## src/rtl/mips_run_ctrl.sv

```systemverilog
// Run/debug sequencer for mips_single: reset, gated run, register-file dump stream.
// Optional breakpoint stop is compiled in with `define RUN_CTRL_BKPT_EN.
module mips_run_ctrl #(
   parameter int ADDR_W     = 32,
   parameter int RST_CYCLES = 2,
   parameter int CNT_W      = 32,
   parameter int MAX_CYCLES = 701,
   parameter int DUMP_FIRST = 0,
   parameter int DUMP_LAST  = 31
) (
   input  logic              clk,
   input  logic              reset,
   input  logic              start,
   input  logic [ADDR_W-1:0] start_addr,
   input  logic              abort,
   input  logic              bkpt_en,
   input  logic [ADDR_W-1:0] bkpt_addr,
   output logic              cpu_reset,
   output logic              cpu_clk_en,
   output logic [ADDR_W-1:0] cpu_start_addr,
   output logic [4:0]        cpu_peek_addr,
   input  logic              cpu_done,
   input  logic [31:0]       cpu_show,
   input  logic [ADDR_W-1:0] cpu_pc,
   output logic              dump_valid,
   input  logic              dump_ready,
   output logic [4:0]        dump_idx,
   output logic [31:0]       dump_data,
   output logic              busy,
   output logic              finished,
   output logic [2:0]        status,
   output logic [CNT_W-1:0]  cycle_count,
   output logic [2:0]        dbg_state
);

   typedef enum logic [2:0] {S_IDLE, S_RESET, S_RUN, S_DUMP, S_END} state_t;

   localparam int RCW = (RST_CYCLES > 1) ? $clog2(RST_CYCLES) : 1;
   localparam logic [RCW-1:0]   RST_LAST  = RCW'(RST_CYCLES - 1);
   localparam logic [CNT_W-1:0] CNT_MAX   = {CNT_W{1'b1}};
   localparam logic [CNT_W-1:0] LIMIT     = CNT_W'(MAX_CYCLES);
   localparam logic [4:0]       IDX_FIRST = 5'(DUMP_FIRST);
   localparam logic [4:0]       IDX_LAST  = 5'(DUMP_LAST);

   localparam logic [2:0] ST_NONE = 3'd0, ST_DONE = 3'd1, ST_TIMEOUT = 3'd2,
                          ST_BKPT = 3'd3, ST_ABORT = 3'd4;

   state_t              state_q, state_d;
   logic [RCW-1:0]      rst_cnt_q, rst_cnt_d;
   logic                cpu_reset_q, cpu_reset_d;
   logic [ADDR_W-1:0]   start_addr_q, start_addr_d;
   logic [CNT_W-1:0]    cycle_q, cycle_d;
   logic [2:0]          status_q, status_d;
   logic [4:0]          load_idx_q, load_idx_d;
   logic                last_loaded_q, last_loaded_d;
   logic                dv_q, dv_d;
   logic [4:0]          di_q, di_d;
   logic [31:0]         dd_q, dd_d;

   logic bkpt_hit, limit, stop;

`ifdef RUN_CTRL_BKPT_EN
   assign bkpt_hit = bkpt_en && (cpu_pc == bkpt_addr);
`else
   logic unused_bkpt;
   assign unused_bkpt = ^{bkpt_en, bkpt_addr, cpu_pc};
   assign bkpt_hit    = 1'b0;
`endif

   // The CPU edge is withheld in the very cycle a stop condition is seen.
   assign limit      = (MAX_CYCLES != 0) && (cycle_q == LIMIT);
   assign stop       = abort || cpu_done || bkpt_hit || limit;
   assign cpu_clk_en = (state_q == S_RUN) && !stop;

   always_comb begin
      state_d       = state_q;
      rst_cnt_d     = rst_cnt_q;
      cpu_reset_d   = cpu_reset_q;
      start_addr_d  = start_addr_q;
      cycle_d       = cycle_q;
      status_d      = status_q;
      load_idx_d    = load_idx_q;
      last_loaded_d = last_loaded_q;
      dv_d          = dv_q;
      di_d          = di_q;
      dd_d          = dd_q;
      case (state_q)
         S_IDLE: begin
            if (start) begin
               start_addr_d = start_addr;
               cycle_d      = '0;
               status_d     = ST_NONE;
               cpu_reset_d  = 1'b1;
               rst_cnt_d    = '0;
               state_d      = S_RESET;
            end
         end
         S_RESET: begin
            if (rst_cnt_q == RST_LAST) begin
               cpu_reset_d = 1'b0;
               state_d     = S_RUN;
            end else begin
               rst_cnt_d = rst_cnt_q + 1'b1;
            end
         end
         S_RUN: begin
            if (stop) begin
               if (abort) begin
                  status_d = ST_ABORT;
                  state_d  = S_END;
               end else begin
                  status_d      = cpu_done ? ST_DONE : (bkpt_hit ? ST_BKPT : ST_TIMEOUT);
                  load_idx_d    = IDX_FIRST;
                  last_loaded_d = 1'b0;
                  dv_d          = 1'b0;
                  state_d       = S_DUMP;
               end
            end else if (cycle_q != CNT_MAX) begin
               cycle_d = cycle_q + 1'b1;
            end
         end
         S_DUMP: begin
            // Output slot is refilled whenever it is empty or being accepted.
            if (abort) begin
               dv_d     = 1'b0;
               status_d = ST_ABORT;
               state_d  = S_END;
            end else if (!dv_q || dump_ready) begin
               if (!last_loaded_q) begin
                  dv_d = 1'b1;
                  di_d = load_idx_q;
                  dd_d = cpu_show;
                  if (load_idx_q == IDX_LAST) last_loaded_d = 1'b1;
                  else                        load_idx_d    = load_idx_q + 5'd1;
               end else begin
                  dv_d    = 1'b0;
                  state_d = S_END;
               end
            end
         end
         S_END:   state_d = S_IDLE;
         default: state_d = S_IDLE;
      endcase
   end

   always_ff @(posedge clk or negedge reset) begin
      if (!reset) begin
         state_q       <= S_IDLE;
         rst_cnt_q     <= '0;
         cpu_reset_q   <= 1'b1;
         start_addr_q  <= '0;
         cycle_q       <= '0;
         status_q      <= ST_NONE;
         load_idx_q    <= '0;
         last_loaded_q <= 1'b0;
         dv_q          <= 1'b0;
         di_q          <= '0;
         dd_q          <= '0;
      end else begin
         state_q       <= state_d;
         rst_cnt_q     <= rst_cnt_d;
         cpu_reset_q   <= cpu_reset_d;
         start_addr_q  <= start_addr_d;
         cycle_q       <= cycle_d;
         status_q      <= status_d;
         load_idx_q    <= load_idx_d;
         last_loaded_q <= last_loaded_d;
         dv_q          <= dv_d;
         di_q          <= di_d;
         dd_q          <= dd_d;
      end
   end

   assign cpu_reset      = cpu_reset_q;
   assign cpu_start_addr = start_addr_q;
   assign cpu_peek_addr  = load_idx_q;
   assign dump_valid     = dv_q;
   assign dump_idx       = di_q;
   assign dump_data      = dd_q;
   assign busy           = (state_q != S_IDLE);
   assign finished       = (state_q == S_END);
   assign status         = status_q;
   assign cycle_count    = cycle_q;
   assign dbg_state      = state_q;

endmodule

```

## config.mk

```make
export PLATFORM = asap7
export DESIGN_NAME = mips_run_ctrl
export DESIGN_NICKNAME = d
export VERILOG_FILES = /design/src/rtl/mips_run_ctrl.sv
export SDC_FILE = /design/constraint.sdc
export NUM_CORES = 1
export LEC_CHECK = 0
export ABC_AREA = 1
export ABC_CLOCK_PERIOD_IN_PS = 480
export BUFFER_PORTS_ARGS = -buffer_cell BUFx3_ASAP7_75t_R
export CORE_MARGIN = 0.5
export CORE_UTILIZATION = 40
export CORNER = WC
export DETAILED_ROUTE_END_ITERATION = 7
export GPL_TIMING_DRIVEN = 0
export PLACE_DENSITY = 0.68
export SYNTH_ARGS = -nofsm -noshare
export SYNTH_HDL_FRONTEND = slang
export SYNTH_SLANG_ARGS = --single-unit
```

## constraint.sdc

```tcl
# times in ps, capacitances in fF
create_clock -name clk -period 480 [get_ports clk]
set_input_delay 24 -clock clk [delete_from_list [all_inputs] [get_ports clk]]
set_output_delay 24 -clock clk [all_outputs]
set_load 3 [all_outputs]
```

## asap7_excerpts/config.mk

```make
# Some lines of asap7/config.mk
# The design's config.mk overrides what is set with ?=.
export DONT_USE_CELLS          = *x1p*_ASAP7* *xp*_ASAP7*
export DONT_USE_CELLS          += SDF* ICG*
export IO_PLACER_H             ?= M4
export IO_PLACER_V             ?= M5
export MIN_ROUTING_LAYER       ?= M2
export MIN_CLK_ROUTING_LAYER   ?= M4
export MAX_ROUTING_LAYER       ?= M7
```

## asap7_excerpts/tech.lef

```lef
# Some lines of asap7/lef/asap7_tech_1x_201209.lef
LAYER M2
  TYPE ROUTING ;
  DIRECTION HORIZONTAL ;
  WIDTH 0.018 ;
  PITCH 0.045 0.036 ;
END M2
LAYER M3
  TYPE ROUTING ;
  DIRECTION VERTICAL ;
  PITCH 0.036 ;
  WIDTH 0.018 ;
END M3
LAYER M4
  TYPE ROUTING ;
  DIRECTION HORIZONTAL ;
  PITCH 0.048 ;
  WIDTH 0.024 ;
END M4
LAYER M5
  TYPE ROUTING ;
  DIRECTION VERTICAL ;
  PITCH 0.048 ;
  WIDTH 0.024 ;
END M5
LAYER M6
  TYPE ROUTING ;
  DIRECTION HORIZONTAL ;
  PITCH 0.064 ;
  WIDTH 0.032 ;
END M6
LAYER M7
  TYPE ROUTING ;
  DIRECTION VERTICAL ;
  PITCH 0.064 ;
  WIDTH 0.032 ;
  TYPE ROUTING ;
  DIRECTION VERTICAL ;
END M7
# Some lines of asap7/lef/asap7sc7p5t_28_R_1x_220121a.lef
SITE asap7sc7p5t
  CLASS CORE ;
  SIZE 0.054 BY 0.270 ;
END asap7sc7p5t
```

## asap7_excerpts/setRC.tcl

```tcl
# Some lines of asap7/setRC.tcl
# kohm/um and fF/um, for estimates until the routed wires are extracted.
set_layer_rc -layer M2 -resistance 4.62311E-02 -capacitance 1.84542E-01
set_layer_rc -layer M3 -resistance 3.63251E-02 -capacitance 1.53955E-01
set_layer_rc -layer M4 -resistance 2.03083E-02 -capacitance 1.89434E-01
set_layer_rc -layer M5 -resistance 1.93005E-02 -capacitance 1.71593E-01
set_layer_rc -layer M6 -resistance 1.18619E-02 -capacitance 1.76146E-01
set_layer_rc -layer M7 -resistance 1.25311E-02 -capacitance 1.47030E-01
set_wire_rc -signal -resistance 3.23151E-02 -capacitance 1.73323E-01
set_wire_rc -clock -resistance 5.13971E-02 -capacitance 1.44549E-01
```

## asap7_excerpts/cells.lib

```liberty
/* Parts of the Liberty data used for synthesis and timing (excerpt, values as in the source).
   Cells: for some kinds of gate, the type with the most total area after synthesis of run 1. Some
   cells of the worst setup path after layout of run 1 are included. Some of that path's arcs have
   their delay table, in full. Units and nominal conditions, the same in each file, are given once.
   Everything else is left out. */
/* asap7/lib/NLDM/asap7sc7p5t_AO_RVT_SS_nldm_211120.lib.gz */
library (asap7sc7p5t_AO_RVT_SS_nldm_211120) {
  delay_model : table_lookup;
  capacitive_load_unit (1,ff);
  leakage_power_unit : "1pW";
  time_unit : "1ps";
  voltage_unit : "1V";
  input_threshold_pct_fall : 50;
  input_threshold_pct_rise : 50;
  nom_temperature : 100;
  nom_voltage : 0.63;
  output_threshold_pct_fall : 50;
  output_threshold_pct_rise : 50;
  slew_lower_threshold_pct_fall : 10;
  slew_lower_threshold_pct_rise : 10;
  slew_upper_threshold_pct_fall : 90;
  slew_upper_threshold_pct_rise : 90;
  operating_conditions (PVT_0P63V_100C) {
    process : 1;
    temperature : 100;
    voltage : 0.63;
  }
  cell (AO21x1_ASAP7_75t_R) {
    area : 0.08748;
    leakage_power () {
      value : 1595.57;
    }
    pin (Y) {
      direction : output;
      function : "(A1 * A2) + (B)";
    }
    pin (A1) {
      direction : input;
      capacitance : 0.514506;
      rise_capacitance : 0.514506;
      fall_capacitance : 0.50706;
    }
    pin (A2) {
      direction : input;
      capacitance : 0.528252;
      rise_capacitance : 0.528014;
      fall_capacitance : 0.528252;
    }
    pin (B) {
      direction : input;
      capacitance : 0.529141;
      rise_capacitance : 0.525341;
      fall_capacitance : 0.529141;
    }
  }
}
/* asap7/lib/NLDM/asap7sc7p5t_INVBUF_RVT_SS_nldm_220122.lib.gz */
library (asap7sc7p5t_INVBUF_RVT_SS_nldm_211120) {
  lu_table_template (delay_template_7x7_x1) {
    variable_1 : input_net_transition;
    variable_2 : total_output_net_capacitance;
  }
  cell (BUFx3_ASAP7_75t_R) {
    area : 0.08748;
    pin (Y) {
      direction : output;
      function : "A";
      timing () {
        related_pin : "A";
        timing_sense : positive_unate;
        timing_type : combinational;
        cell_fall (delay_template_7x7_x1) {
          index_1 ("5, 10, 20, 40, 80, 160, 320");
          index_2 ("1.44, 2.88, 5.76, 11.52, 23.04, 46.08, 92.16");
          values ( \
            "24.8193, 28.1881, 33.8516, 43.8214, 62.7618, 100.097, 174.548", \
            "26.432, 29.8185, 35.4588, 45.4512, 64.3912, 101.754, 176.216", \
            "30.0864, 33.4763, 39.1304, 49.1311, 68.0859, 105.434, 179.877", \
            "37.0392, 40.4033, 46.0787, 56.0753, 74.8951, 112.239, 186.67", \
            "47.6339, 51.3206, 57.2445, 67.4644, 86.3942, 123.388, 197.774", \
            "61.529, 65.5229, 72.0153, 82.5057, 101.724, 138.992, 212.794", \
            "79.2514, 83.8899, 91.0093, 102.165, 121.673, 158.937, 233.361" \
          );
        }
      }
    }
    pin (A) {
      direction : input;
      capacitance : 0.587707;
      rise_capacitance : 0.587656;
      fall_capacitance : 0.587707;
    }
  }
}
/* asap7/lib/NLDM/asap7sc7p5t_OA_RVT_SS_nldm_211120.lib.gz */
library (asap7sc7p5t_OA_RVT_SS_nldm_211120) {
  lu_table_template (delay_template_7x7_x1) {
    variable_1 : input_net_transition;
    variable_2 : total_output_net_capacitance;
  }
  cell (OAI21x1_ASAP7_75t_R) {
    area : 0.11664;
    leakage_power () {
      value : 1909.21;
    }
    pin (Y) {
      direction : output;
      function : "(!A1 * !A2) + (!B)";
      timing () {
        related_pin : "A1";
        timing_sense : negative_unate;
        timing_type : combinational;
        cell_rise (delay_template_7x7_x1) {
          index_1 ("5, 10, 20, 40, 80, 160, 320");
          index_2 ("0.72, 1.44, 2.88, 5.76, 11.52, 23.04, 46.08");
          values ( \
            "15.1121, 19.7883, 28.9971, 47.2945, 83.7666, 156.639, 302.286", \
            "16.5229, 21.1769, 30.4519, 48.7132, 85.1922, 158.079, 303.734", \
            "19.5484, 24.2141, 33.5061, 51.8059, 88.3018, 161.168, 306.681", \
            "24.8917, 30.4295, 39.6214, 58.0573, 94.6198, 167.424, 312.977", \
            "31.8561, 39.0261, 51.4414, 71.398, 107.616, 180.421, 324.972", \
            "40.9658, 50.5657, 66.8712, 93.0214, 134.208, 206.731, 351.596", \
            "53.2179, 65.57, 86.8311, 121.583, 175.307, 259.489, 403.246" \
          );
        }
      }
    }
    pin (A1) {
      direction : input;
      capacitance : 1.02824;
      rise_capacitance : 1.02824;
      fall_capacitance : 1.01848;
    }
    pin (A2) {
      direction : input;
      capacitance : 0.874367;
      rise_capacitance : 0.874367;
      fall_capacitance : 0.872499;
    }
    pin (B) {
      direction : input;
      capacitance : 1.16756;
      rise_capacitance : 1.16664;
      fall_capacitance : 1.16756;
    }
  }
}
/* asap7/lib/NLDM/asap7sc7p5t_SEQ_RVT_SS_nldm_220123.lib */
library (asap7sc7p5t_SEQ_RVT_SS_nldm_220123) {
  cell (DFFASRHQNx1_ASAP7_75t_R) {
    area : 0.37908;
    leakage_power () {
      value : 4004.39;
    }
    pin (QN) {
      direction : output;
      function : "IQN";
    }
    pin (CLK) {
      direction : input;
      capacitance : 0.433982;
      rise_capacitance : 0.433982;
      fall_capacitance : 0.433396;
    }
    pin (D) {
      direction : input;
      capacitance : 0.527811;
      rise_capacitance : 0.527811;
      fall_capacitance : 0.521693;
    }
    pin (RESETN) {
      direction : input;
      capacitance : 0.704025;
      rise_capacitance : 0.704025;
      fall_capacitance : 0.701066;
    }
    pin (SETN) {
      direction : input;
      capacitance : 1.02641;
      rise_capacitance : 1.02641;
      fall_capacitance : 1.0259;
    }
    ff (IQN,IQNN) {
      clear : "!SETN";
      clocked_on : "CLK";
      next_state : "!D";
      preset : "!RESETN";
    }
  }
}
/* asap7/lib/NLDM/asap7sc7p5t_SIMPLE_RVT_SS_nldm_211120.lib.gz */
library (asap7sc7p5t_SIMPLE_RVT_SS_nldm_211120) {
  lu_table_template (delay_template_7x7_x1) {
    variable_1 : input_net_transition;
    variable_2 : total_output_net_capacitance;
  }
  cell (NAND2x1_ASAP7_75t_R) {
    area : 0.08748;
    leakage_power () {
      value : 1019.9;
    }
    pin (Y) {
      direction : output;
      function : "(!A) + (!B)";
      timing () {
        related_pin : "B";
        timing_sense : negative_unate;
        timing_type : combinational;
        cell_rise (delay_template_7x7_x1) {
          index_1 ("5, 10, 20, 40, 80, 160, 320");
          index_2 ("0.72, 1.44, 2.88, 5.76, 11.52, 23.04, 46.08");
          values ( \
            "12.3744, 17.2705, 26.6898, 45.2205, 82.0822, 155.694, 302.851", \
            "13.9611, 18.9133, 28.3629, 46.9443, 83.8282, 157.491, 304.64", \
            "17.548, 22.3197, 31.8669, 50.5575, 87.4359, 161.049, 308.168", \
            "23.1055, 29.3877, 39.2225, 57.8283, 94.6082, 168.332, 315.63", \
            "30.7731, 39.3122, 52.6255, 72.7843, 109.539, 182.741, 330.503", \
            "41.2719, 53.0757, 71.5333, 99.1841, 140.36, 213.306, 360.3", \
            "56.4957, 71.9807, 96.7436, 134.789, 192.036, 275.345, 422.132" \
          );
        }
      }
    }
    pin (A) {
      direction : input;
      capacitance : 0.924899;
      rise_capacitance : 0.924899;
      fall_capacitance : 0.89242;
    }
    pin (B) {
      direction : input;
      capacitance : 0.924444;
      rise_capacitance : 0.924352;
      fall_capacitance : 0.924444;
    }
  }
  cell (NOR2x1_ASAP7_75t_R) {
    area : 0.08748;
    leakage_power () {
      value : 1352.53;
    }
    pin (Y) {
      direction : output;
      function : "(!A * !B)";
    }
    pin (A) {
      direction : input;
      capacitance : 0.940205;
      rise_capacitance : 0.913092;
      fall_capacitance : 0.940205;
    }
    pin (B) {
      direction : input;
      capacitance : 0.955654;
      rise_capacitance : 0.955654;
      fall_capacitance : 0.953931;
    }
  }
}
```

## Cells and area after synthesis of run 1, for the excerpt's cell types

Cells by type:

| cell | number | total area (um^2) |
|---|---|---|
| DFFASRHQNx1 | 116 | 43.973 |
| NOR2x1 | 120 | 10.498 |
| OAI21x1 | 89 | 10.381 |
| AO21x1 | 89 | 7.786 |
| NAND2x1 | 63 | 5.511 |
| BUFx3 | 6 | 0.525 |
| other types (26) | 284 | 23.605 |
| total | 767 | 102.279 |

## Cell delays on the worst setup path of the routed design of run 1

With extracted wires. A load is pins plus wire; the timer also models wire resistance, so a delay can differ from the table's value at that load.

- Kind: register to register
- Clock arrival at the launching flip-flop: 125.0 ps

Arcs:

| cell | timing arc | edges | wire delay to the input (ps) | slew at the input (ps) | fanout | load capacitance (fF) | arc delay (ps) |
|---|---|---|---|---|---|---|---|
| DFFASRHQNx1 | CLK to QN | rise to fall | 0.0 | 24.0 | 1 | 0.73 | 87.4 |
| BUFx3 | A to Y | fall to fall | 0.1 | 34.4 | 2 | 1.82 | 35.9 |
| NAND2x1 | B to Y | fall to rise | 0.1 | 14.2 | 1 | 1.82 | 22.7 |
| NOR2x1 | B to Y | rise to fall | 0.3 | 42.0 | 2 | 1.16 | 24.2 |
| INVx1 | A to Y | fall to rise | 0.1 | 23.6 | 1 | 0.93 | 17.6 |
| NOR2x1 | A to Y | rise to fall | 0.0 | 20.4 | 1 | 0.98 | 18.9 |
| NAND2x1 | A to Y | fall to rise | 0.1 | 18.8 | 2 | 2.07 | 28.7 |
| BUFx3 | A to Y | rise to rise | 0.3 | 40.4 | 1 | 0.99 | 32.7 |
| OAI21x1 | A2 to Y | rise to fall | 0.1 | 12.4 | 1 | 0.99 | 14.2 |
| AOI21x1 | A2 to Y | fall to rise | 0.1 | 21.8 | 1 | 2.31 | 29.3 |
| OAI21x1 | B to Y | rise to fall | 0.5 | 44.7 | 5 | 5.75 | 47.0 |
| BUFx6f | A to Y | fall to fall | 0.3 | 66.3 | 10 | 12.79 | 51.6 |
| OAI21x1 | A1 to Y | fall to rise | 3.7 | 34.0 | 1 | 0.70 | 23.1 |

- Arrival time: 564.0 ps
- Data required time: 568.5 ps
- Path slack: 4.5 ps

==> results.toml, run 1 <==
[routing]
wl_m4_um = 280
wl_per_cell_um = 1.70
viasPerCell = 5.96
firstDrtPassIters = 4
finalWirelength_um = 2520
ant_nets = 0
drt_iter0_drc = 132
wl_m3_um = 1250
drt-m2-wl_um = 923
vias = 8826
drc = 0

[worst_setup_path]
cpMaxStageDelayCell = "DFFASRHQNx1"
cp_common_cell = "OAI21x1"
cpLargestDelayFamily = "buffers and inverters"
crit_required_ps = 568
max_stage_delay_ps = 87
cp.arrival_ps = 564
path_max_fanout = 10
critical_path_class = "flip-flop to flip-flop"
crit_chain = "BUFx3 -> NAND2x1 -> NOR2x1 -> INVx1 -> NOR2x1 -> NAND2x1 -> BUFx3 -> OAI21x1 -> AOI21x1 -> OAI21x1 -> BUFx6f -> OAI21x1"
rr_startpoint = "cycle_count[29]"
critPathLaunchType = "flip-flop"
path_buf_inv = 4
endpoint_kind = "flip-flop"
cp-startpoint = "cycle_count[29]"

[logic_synthesis]
yosysTopAreaCell = "DFFASRHQNx1"
syn_area_um2 = 102
syn_inst = 767
synthFlopType = "DFFASRHQNx1"
avgSynthCellArea_um2 = 0.133
synth_cell_types = 32
netlist.area_leader.share = 0.430
synth_common_cells = "NOR2x1, DFFASRHQNx1, INVx1, AO21x1, OAI21x1"
ys_ff_latch = 116
synth_area_leaders = "DFFASRHQNx1, NOR2x1, OAI21x1"
yosysMostFrequentCell = "NOR2x1"
yosysWarnings = 1
yosysSeqAreaShare = 0.430
async_flop_share = 1.00

[timing]
fin_crit_ps = 476
slew-limit-headroom = 0.288
fin_crit_sh = 0.991
finalHoldViolCount = 0
skew_ps = 10.7
setup_violations = 0
worst_slack_ps = 4.46
slew_viol_final = 0
worst_slew_pin_slew_ps = 228
max_freq_mhz = 2100
whs_ps = 7.21
final.setup.tns_ps = 0
rsz0062_at_grt = "true"

[floorplanning]
core_area_um2 = 254
dieArea_um2 = 289
die_w_um = 17.0
die_h_um = 17.0
start_util = 0.403
ioPinCount = 252
std_cell_rows = 59

[clock_network]
cts_tree = "done"
clockBufferDepth = 2
clk_latency_ps = 126
root_buffer = "BUFx4"
cts_sinks = 116
cts.reportedPaths.clkPinSlew_ps = 24
numCtsBuffers = 17
htree_num_levels = 4

[layout]
fillers = 1284
fin_cells = 1482
num_antenna_cells = 0
areaGrowthSynthToFinish_pct = 50.2
fin_nets = 1486
drive_gt1_frac = 0.446

[pwr]
leakage_nw = 1870
power_density_nw_per_um2 = 8400
ir_worst_vdd_mv = 4.67

[min_path]
hold_path.class = "primary input to flip-flop"
hp-start = "cpu_show[8]"

[global_route]
grt.total_usage = 0.109
grt_pass1_wl_um = 4010
grt_max_degree = 49
grt_pass1_vias = 8357
grt_overflow_total = 0

[place]
gp_congestion = 0.535
io_buffer_count = 186
hpwl_um = 1690
dp_slack_ps = -29.9
dp_cells = 1188

[outcome]
status = "complete, no violations"

[job]
drv_cap = 0
[layer usage]
layer / GRT usage / share of wire
M2: 0.253 / 0.37
M3: 0.227 / 0.50
M4: 0.0257 / 0.11
M5: 0.0247 / 0.026
M6: 0 / 0
M7: 0 / 0
[flip-flops by register name, indices dropped and copies added (netlist names)]
name and count:
dbg_state 3, status 3, last_loaded_q 1, cycle_count 32, cpu_start_addr 32, dump_data 32
cpu_peek_addr 5, dump_valid 1, rst_cnt_q 1, dump_idx 5, cpu_reset 1
[power by group]
| part | total (mW) | internal [mW] | leakage, nW | switching [mW] |
|---|---|---|---|---|
| Combinational | 0.673 | 0.331 | 1520 | 0.340 |
| Sequential | 0.368 | 0.309 | 251 | 0.0590 |
| Clock | 0.249 | 0.137 | 98.7 | 0.113 |
[final timing paths]
check / end / slack (ps) / cells past startpoint
max: cycle_count[7] / 4 / 12
min in group asynchronous: cycle_count[6] / 23 / 6
min reg2reg: cpu_peek_addr[4] / 84 / 1
min: dump_data[8] / 7 / 5
max in group asynchronous: cpu_reset / 341 / 7
max reg2reg: cycle_count[7] / 4 / 12
[kinds of logic (layout without fill, tap and decap cells)]
logic type             after synthesis  in the layout  synth area share
AO/OA/AOI/OAI                      202            202             0.205
XOR/XNOR                             9              9            0.0141
buffers and inverters              180            662             0.111
flip-flops                         116            116             0.430
other                                1            116          0.000428
AND/OR/NAND/NOR                    259            259             0.240
[cells in the final DEF (no fill, tap or decap), types with 15 or more instances in the layout]
master,synthesis,routed
BUFx3,6,206
AOI21x1,15,15
NOR2x1,120,119
BUFx6f,11,17
OAI21x1,89,89
AO21x1,89,89
AND2x2,22,22
INVx2,25,25
AND3x1,17,16
BUFx2,16,256
TIEHIx1,1,116
BUFx10,0,17
NAND2x1,63,60
INVx1,115,115
DFFASRHQNx1,116,116
[stage by stage]
stage / utilization / total power [mW] / cell area [um^2]
after floorplan: - / 0.774 / 107
after global placement: 0.501 / 0.950 / 127
after detailed placement: 0.504 / 0.955 / 128
after CTS: 0.598 / 1.28 / 152
after global routing: 0.605 / 1.33 / 154
final: 0.605 / 1.29 / 154
[worst reg2reg max path, delay by kind of cell (launching register included)]
family | cells | stage delay (ps)
AOI/OAI and AO/OA | 4 | 118
buffers and inverters | 4 | 139
DFF | 1 | 87
and+or+nand+nor | 4 | 95
[repair_timing]
item                                    4_1_cts  5_1_grt
setup buffers                                36       21
endpoints found under the setup margin       62       94
gates resized for setup                      13       13
hold buffers                                205        0
hold endpoints to repair                    144        0
pin swaps                                     7       13
[final cells by class]
class                           instances  area [um^2]  share of cell area
Buffer                                 39         5.12              0.0333
Clock buffer                           18         3.57              0.0232
Clock inverter                         14         2.08              0.0136
Inverter                              141         6.56              0.0427
Multi-Input combinational cell        470         47.3               0.308
Sequential cell                       116         44.0               0.286
Tap cell                              118         3.44              0.0224
Tie cell                              116         5.07              0.0330
Timing Repair Buffer                  450         36.5               0.238
Note: power is estimated with default switching activity, not from simulation.
==> run 2, diff against run 1 <==
--- a/config.mk
+++ b/config.mk
@@ -6,14 +6,14 @@
 export NUM_CORES = 1
 export LEC_CHECK = 0
 export ABC_AREA = 1
-export ABC_CLOCK_PERIOD_IN_PS = 480
+export ABC_CLOCK_PERIOD_IN_PS = 580
 export BUFFER_PORTS_ARGS = -buffer_cell BUFx3_ASAP7_75t_R
 export CORE_MARGIN = 0.5
 export CORE_UTILIZATION = 40
 export CORNER = WC
 export DETAILED_ROUTE_END_ITERATION = 7
 export GPL_TIMING_DRIVEN = 0
-export PLACE_DENSITY = 0.68
+export PLACE_DENSITY = 0.66
 export SYNTH_ARGS = -nofsm -noshare
 export SYNTH_HDL_FRONTEND = slang
 export SYNTH_SLANG_ARGS = --single-unit
==> constraint.sdc (replaced) <==
# times in ps, capacitances in fF
create_clock -name clk -period 580 [get_ports clk]
set_input_delay 29 -clock clk [delete_from_list [all_inputs] [get_ports clk]]
set_output_delay 29 -clock clk [all_outputs]
set_load 3 [all_outputs]
==> run 2 against run 1 <==
Against the previous run:
- flip-flop and latch count unchanged
- sequential share of layout area up 0.95 points
- utilization decreased by 1.9 points
- count of clock-buffer cells in the layout grew 1
- combinational power is 16% lower
- wire length down 3.2%
- clock skew down 2.2 ps
- global-route usage shrank 0.44 points
- critical endpoint is now cpu_clk_en
- largest cell class unchanged
==> results.toml, run 2 (synthesis results as in run 1) <==
[timing]
worst_slew_pin_slew_ps = 188
whs_ps = 8.08
max_freq_mhz = 1840
slew-limit-headroom = 0.411
setup_violations = 0
rsz0062_at_grt = "false"
fin_crit_ps = 544
skew_ps = 8.49
fin_crit_sh = 0.937
finalHoldViolCount = 0
final.setup.tns_ps = 0
slew_viol_final = 0

[layout]
drive_gt1_frac = 0.417
fin_nets = 1428
multi_input_area_um2 = 47.0
num_antenna_cells = 0
areaGrowthSynthToFinish_pct = 45.4
final_common_cell = "BUFx2"
mostFrequentLayoutCells = "BUFx2, BUFx3, NOR2x1, DFFASRHQNx1, TIEHIx1"
seqCellArea_um2 = 44.0
fillers = 1312
final_area_um2 = 149

[worst_setup_path]
cp-endpoint = "cpu_clk_en"
rr_startpoint = "cycle_count[2]"
r2r_slack_ps = 62
critical_path_class = "flip-flop to primary output"
r2r-end = "cycle_count[21]"
cp.arrival_ps = 515
cp-startpoint = "cycle_count[4]"
critPathLaunchType = "flip-flop"
path_max_fanout = 4
endpoint_kind = "primary output"
r2r_cells = 9
crit_required_ps = 551

[routing]
finalWirelength_um = 2440
wl_per_cell_um = 1.72
vias = 8541
firstDrtPassIters = 2
drc = 0
ant_nets = 0
wl_m3_um = 1170
viasPerCell = 6.00
drt_iter0_drc = 163
wl_m4_um = 276
drt-m2-wl_um = 934

[global_route]
grt_pass1_vias = 7872
grt.total_usage = 0.104
grt_pass1_wl_um = 3870
grt_overflow_total = 0
grt_max_degree = 39

[pwr]
ir_worst_vdd_mv = 3.84
power.internal_mw = 0.656
clockPowerShare = 0.197
swShare = 0.392
seq_power_share = 0.281
p_comb_frac = 0.522
switchingPower_mw = 0.425
p_total_mw = 1.08
power_density_nw_per_um2 = 7280
leakage_nw = 1760

[floorplanning]
die_w_um = 17.0
dieArea_um2 = 289
core_area_um2 = 254
std_cell_rows = 59
ioPinCount = 252
die_h_um = 17.0
start_util = 0.403

[min_path]
hold_path.class = "primary input to asynchronous set/reset pin"

[clock_network]
numCtsBuffers = 17
cts.reportedPaths.clkPinSlew_ps = 23
cts_sinks = 116
clockBufferDepth = 2
post-cts-setup-buffers = 0
htree_num_levels = 4
root_buffer = "BUFx4"
clk_latency_ps = 124
cts_tree = "done"

[place]
io_buffer_count = 186
hpwl_um = 1710
placed_area_um2 = 128
gp_congestion = 0.538

[outcome]
status = "complete, no violations"

[job]
drv_cap = 0
-- run 2: final cells by class --
cell class | instances | share of cell area
multi-input combinational | 470 | 0.316
timing repair buffer | 392 | 0.216
tie | 116 | 0.0341
buffer | 39 | 0.0322
clock inverter | 13 | 0.0138
sequential | 116 | 0.296
tap | 118 | 0.0231
clock buffer | 19 | 0.0254
inverter | 141 | 0.0441
-- run 2: worst min-delay path by stage --
| stage | startpoint | endpoint | slack [ps] | depth (start not counted) |
|---|---|---|---|---|
| final | reset | cycle_count[21] | 8 | 4 |
| after floorplan | reset | cpu_reset | -14 | 0 |
| after CTS | cpu_show[14] | dump_data[14] | 6 | 5 |
| after global placement | cpu_show[6] | dump_data[6] | 63 | 2 |
| after detailed placement | reset | cycle_count[21] | 47 | 1 |
| after global routing | cpu_show[9] | dump_data[9] | 4 | 5 |
-- run 2: what timing repair did --
| item | in CTS | in global routing |
|---|---|---|
| hold buffers | 203 | 0 |
| hold endpoints to repair | 118 | 0 |
| setup endpoints to repair | 0 | 1 |
| resized for setup | 0 | 1 |
-- run 2: power groups by stage --
stage | Combinational [mW] | Clock (mW) | Sequential, mW
CTS | 0.562 | 0.215 | 0.304
global route | 0.589 | 0.222 | 0.308
finish | 0.565 | 0.213 | 0.305
global placement | 0.481 | 0 | 0.306
floorplan | 0.338 | 0 | 0.303
detailed placement | 0.484 | 0 | 0.307
-- run 2: layer usage --
layer	vias to the layer above	part of all wire	global-route usage
M1	3318	-	-
M2	4588	0.38	0.260
M3	540	0.48	0.205
M4	95	0.11	0.0246
M5	0	0.024	0.0228
M6	0	0	0
M7	-	0	0
-- run 2: critical path, cell delays in order (launching register included) --
cell         delay [ps]
DFFASRHQNx1         119
NOR2x2               50
NAND2x1              48
NOR2x1               30
NAND2x1              33
OAI21x1              40
INVx2                30
BUFx3                38
-- run 2: metrics by stage --
stage / instances / setup WS [ps] / utilization
4_1_cts: 1424 / 17.6 / 0.586
6_report: 1424 / 36.5 / 0.586
3_5_place_dp: 1189 / 66.3 / 0.504
5_1_grt: 1424 / 13.8 / 0.586
2_1_floorplan: 882 / 114 / -
3_3_place_gp: 1186 / 67.6 / 0.501
==> run 3, diff against run 2 <==
--- a/config.mk
+++ b/config.mk
@@ -7,13 +7,15 @@
 export LEC_CHECK = 0
 export ABC_AREA = 1
 export ABC_CLOCK_PERIOD_IN_PS = 580
-export BUFFER_PORTS_ARGS = -buffer_cell BUFx3_ASAP7_75t_R
+export BUFFER_PORTS_ARGS = -buffer_cell BUFx2_ASAP7_75t_R
+export CELL_PAD_IN_SITES_DETAIL_PLACEMENT = 0
+export CELL_PAD_IN_SITES_GLOBAL_PLACEMENT = 1
 export CORE_MARGIN = 0.5
-export CORE_UTILIZATION = 40
+export CORE_UTILIZATION = 44
 export CORNER = WC
 export DETAILED_ROUTE_END_ITERATION = 7
 export GPL_TIMING_DRIVEN = 0
-export PLACE_DENSITY = 0.66
+export PLACE_DENSITY_LB_ADDON = 0.1
 export SYNTH_ARGS = -nofsm -noshare
 export SYNTH_HDL_FRONTEND = slang
 export SYNTH_SLANG_ARGS = --single-unit
==> run 3 against run 2 <==
Against the previous run:
- sequential share of layout area grew 0.68 points
- wire length shrank 6.5%
- sequential power is essentially flat
- first-iteration DRC count shrank 50%
- flip-flop and latch count is the same
- power shrank 4.2%
- fmax grew 0.49%
- largest cell class unchanged
- highest routed layer unchanged
==> results.toml, run 3 (synthesis results as in run 1) <==
[worst_setup_path]
crit_chain = "NOR2x2 -> NAND2x1 -> NOR2x1 -> NAND2x1 -> OAI21x1 -> INVx2 -> BUFx2"
cpMaxStageDelayCell = "DFFASRHQNx1"
cp_common_cell = "NAND2x1"
rr_startpoint = "dbg_state[2]"
r2r-end = "dump_data[0]"
cp.arrival_ps = 512
crit_required_ps = 551
endpoint_kind = "primary output"
path_max_fanout = 4
r2r_slack_ps = 57
max_stage_delay_ps = 119
r2r_cells = 9
critical_path_class = "flip-flop to primary output"
critPathLaunchType = "flip-flop"

[timing]
rsz0062_at_grt = "false"
fin_crit_ps = 541
slew_viol_final = 0
fin_crit_sh = 0.933
slew-limit-headroom = 0.502
final.setup.tns_ps = 0
worst_slew_pin_slew_ps = 159
finalHoldViolCount = 0
skew_ps = 8.41
setup_violations = 0
max_freq_mhz = 1850

[clock_network]
clockBufferDepth = 2
root_buffer = "BUFx4"
cts.reportedPaths.clkPinSlew_ps = 22
cts_sinks = 116
post-cts-setup-buffers = 0
cts_tree = "done"
numCtsBuffers = 17
clk_latency_ps = 123
htree_num_levels = 4

[pwr]
clockPowerShare = 0.195
seq_power_share = 0.294
p_comb_frac = 0.511
power_density_nw_per_um2 = 7140
p_total_mw = 1.04
leakage_nw = 1640
switchingPower_mw = 0.410
swShare = 0.395
ir_worst_vdd_mv = 2.82
power.internal_mw = 0.626

[routing]
drt_iter0_drc = 81
wl_m3_um = 1190
firstDrtPassIters = 2
ant_nets = 0
drt-m2-wl_um = 851
finalWirelength_um = 2290
wl_m4_um = 162
viasPerCell = 5.94
drc = 0
wl_per_cell_um = 1.61
vias = 8423

[floorplanning]
core_area_um2 = 229
ioPinCount = 252
start_util = 0.446
die_w_um = 16.2
std_cell_rows = 56
die_h_um = 16.2
dieArea_um2 = 264

[place]
placed_area_um2 = 125
gp_congestion = 0.530
hpwl_um = 1630
io_buffer_count = 186

[layout]
final_area_um2 = 145
drive_gt1_frac = 0.418
fillers = 1303
areaGrowthSynthToFinish_pct = 42.1
num_antenna_cells = 0
final_common_cell = "BUFx2"
fin_nets = 1429
mostFrequentLayoutCells = "BUFx2, NOR2x1, DFFASRHQNx1, TIEHIx1, INVx1"

[job]
drv_cap = 0

[min_path]
hold_depth = 4
whs_endpoint = "status[2]"
hold_path.class = "primary input to flip-flop"
hp-start = "abort"

[global_route]
grt_pass1_wl_um = 3800
grt.total_usage = 0.111
grt_pass1_vias = 8157
grt_overflow_total = 0
grt_max_degree = 47

[outcome]
status = "complete, no violations"
run 3: cell count changes in the layout (fill, tap and decap cells not counted), sizes merged:
cell,change
CKINVDC,-2
INV,+2
BUF,+1
run 3: critical path, delay by kind of cell, from the launching register on:
family                 cells  cell delay (ps)
AOI/OAI and AO/OA          1               41
DFF                        1              119
buffers and inverters      2               72
and+or+nand+nor            4              155
run 3: cell type report:
type                            count  area (um^2)  area share
Clock inverter                     13         1.41     0.00973
Timing Repair Buffer              393         29.6       0.203
Tie cell                          116         5.07      0.0349
Buffer                             39         4.78      0.0329
Multi-Input combinational cell    470         47.0       0.323
Inverter                          141         6.56      0.0451
Clock buffer                       19         3.75      0.0258
Sequential cell                   116         44.0       0.303
Tap cell                          112         3.27      0.0225
run 3: power groups by stage:
stage	combinational (mW)	clock [mW]	sequential, mW
after global placement	0.450	0	0.307
after detailed placement	0.453	0	0.308
after CTS	0.529	0.206	0.305
final	0.530	0.203	0.305
after global routing	0.556	0.212	0.309
after floorplan	0.338	0	0.303
run 3: worst max path at each step:
stage              startpoint               to  depth (start not counted)
3_3_place_gp   cycle_count[4]  cycle_count[19]                          9
4_1_cts        cycle_count[4]       cpu_clk_en                          7
3_5_place_dp   cycle_count[2]   cycle_count[4]                          9
6_report       cycle_count[4]       cpu_clk_en                          7
5_1_grt        cycle_count[4]       cpu_clk_en                          7
2_1_floorplan  cycle_count[2]   cycle_count[0]                          9
run 3: timing repair:
item | CTS | global route
endpoints found under the hold margin | 191 | 0
hold buffers | 204 | 0
resized for setup | 0 | 1
setup endpoints to repair | 0 | 1
run 3: stage by stage:
| step | std cells | hold slack, ps | setup WS [ps] | utilization |
|---|---|---|---|---|
| final | 1419 | 4.23 | 39.1 | 0.634 |
| after detailed placement | 1183 | 30.2 | 61.7 | 0.546 |
| after CTS | 1419 | 1.28 | 20.5 | 0.633 |
| after global routing | 1419 | 0.157 | 14.2 | 0.634 |
| after global placement | 1180 | 65.3 | 64.6 | 0.541 |
| after floorplan | 882 | -13.8 | 114 | - |
run 3: layer usage:
metal | global-route usage | share of wire
M2 | 0.249 | 0.37
M3 | 0.234 | 0.52
M4 | 0.0257 | 0.071
M5 | 0.0316 | 0.037
M6 | 0 | 0
M7 | 0 | 0
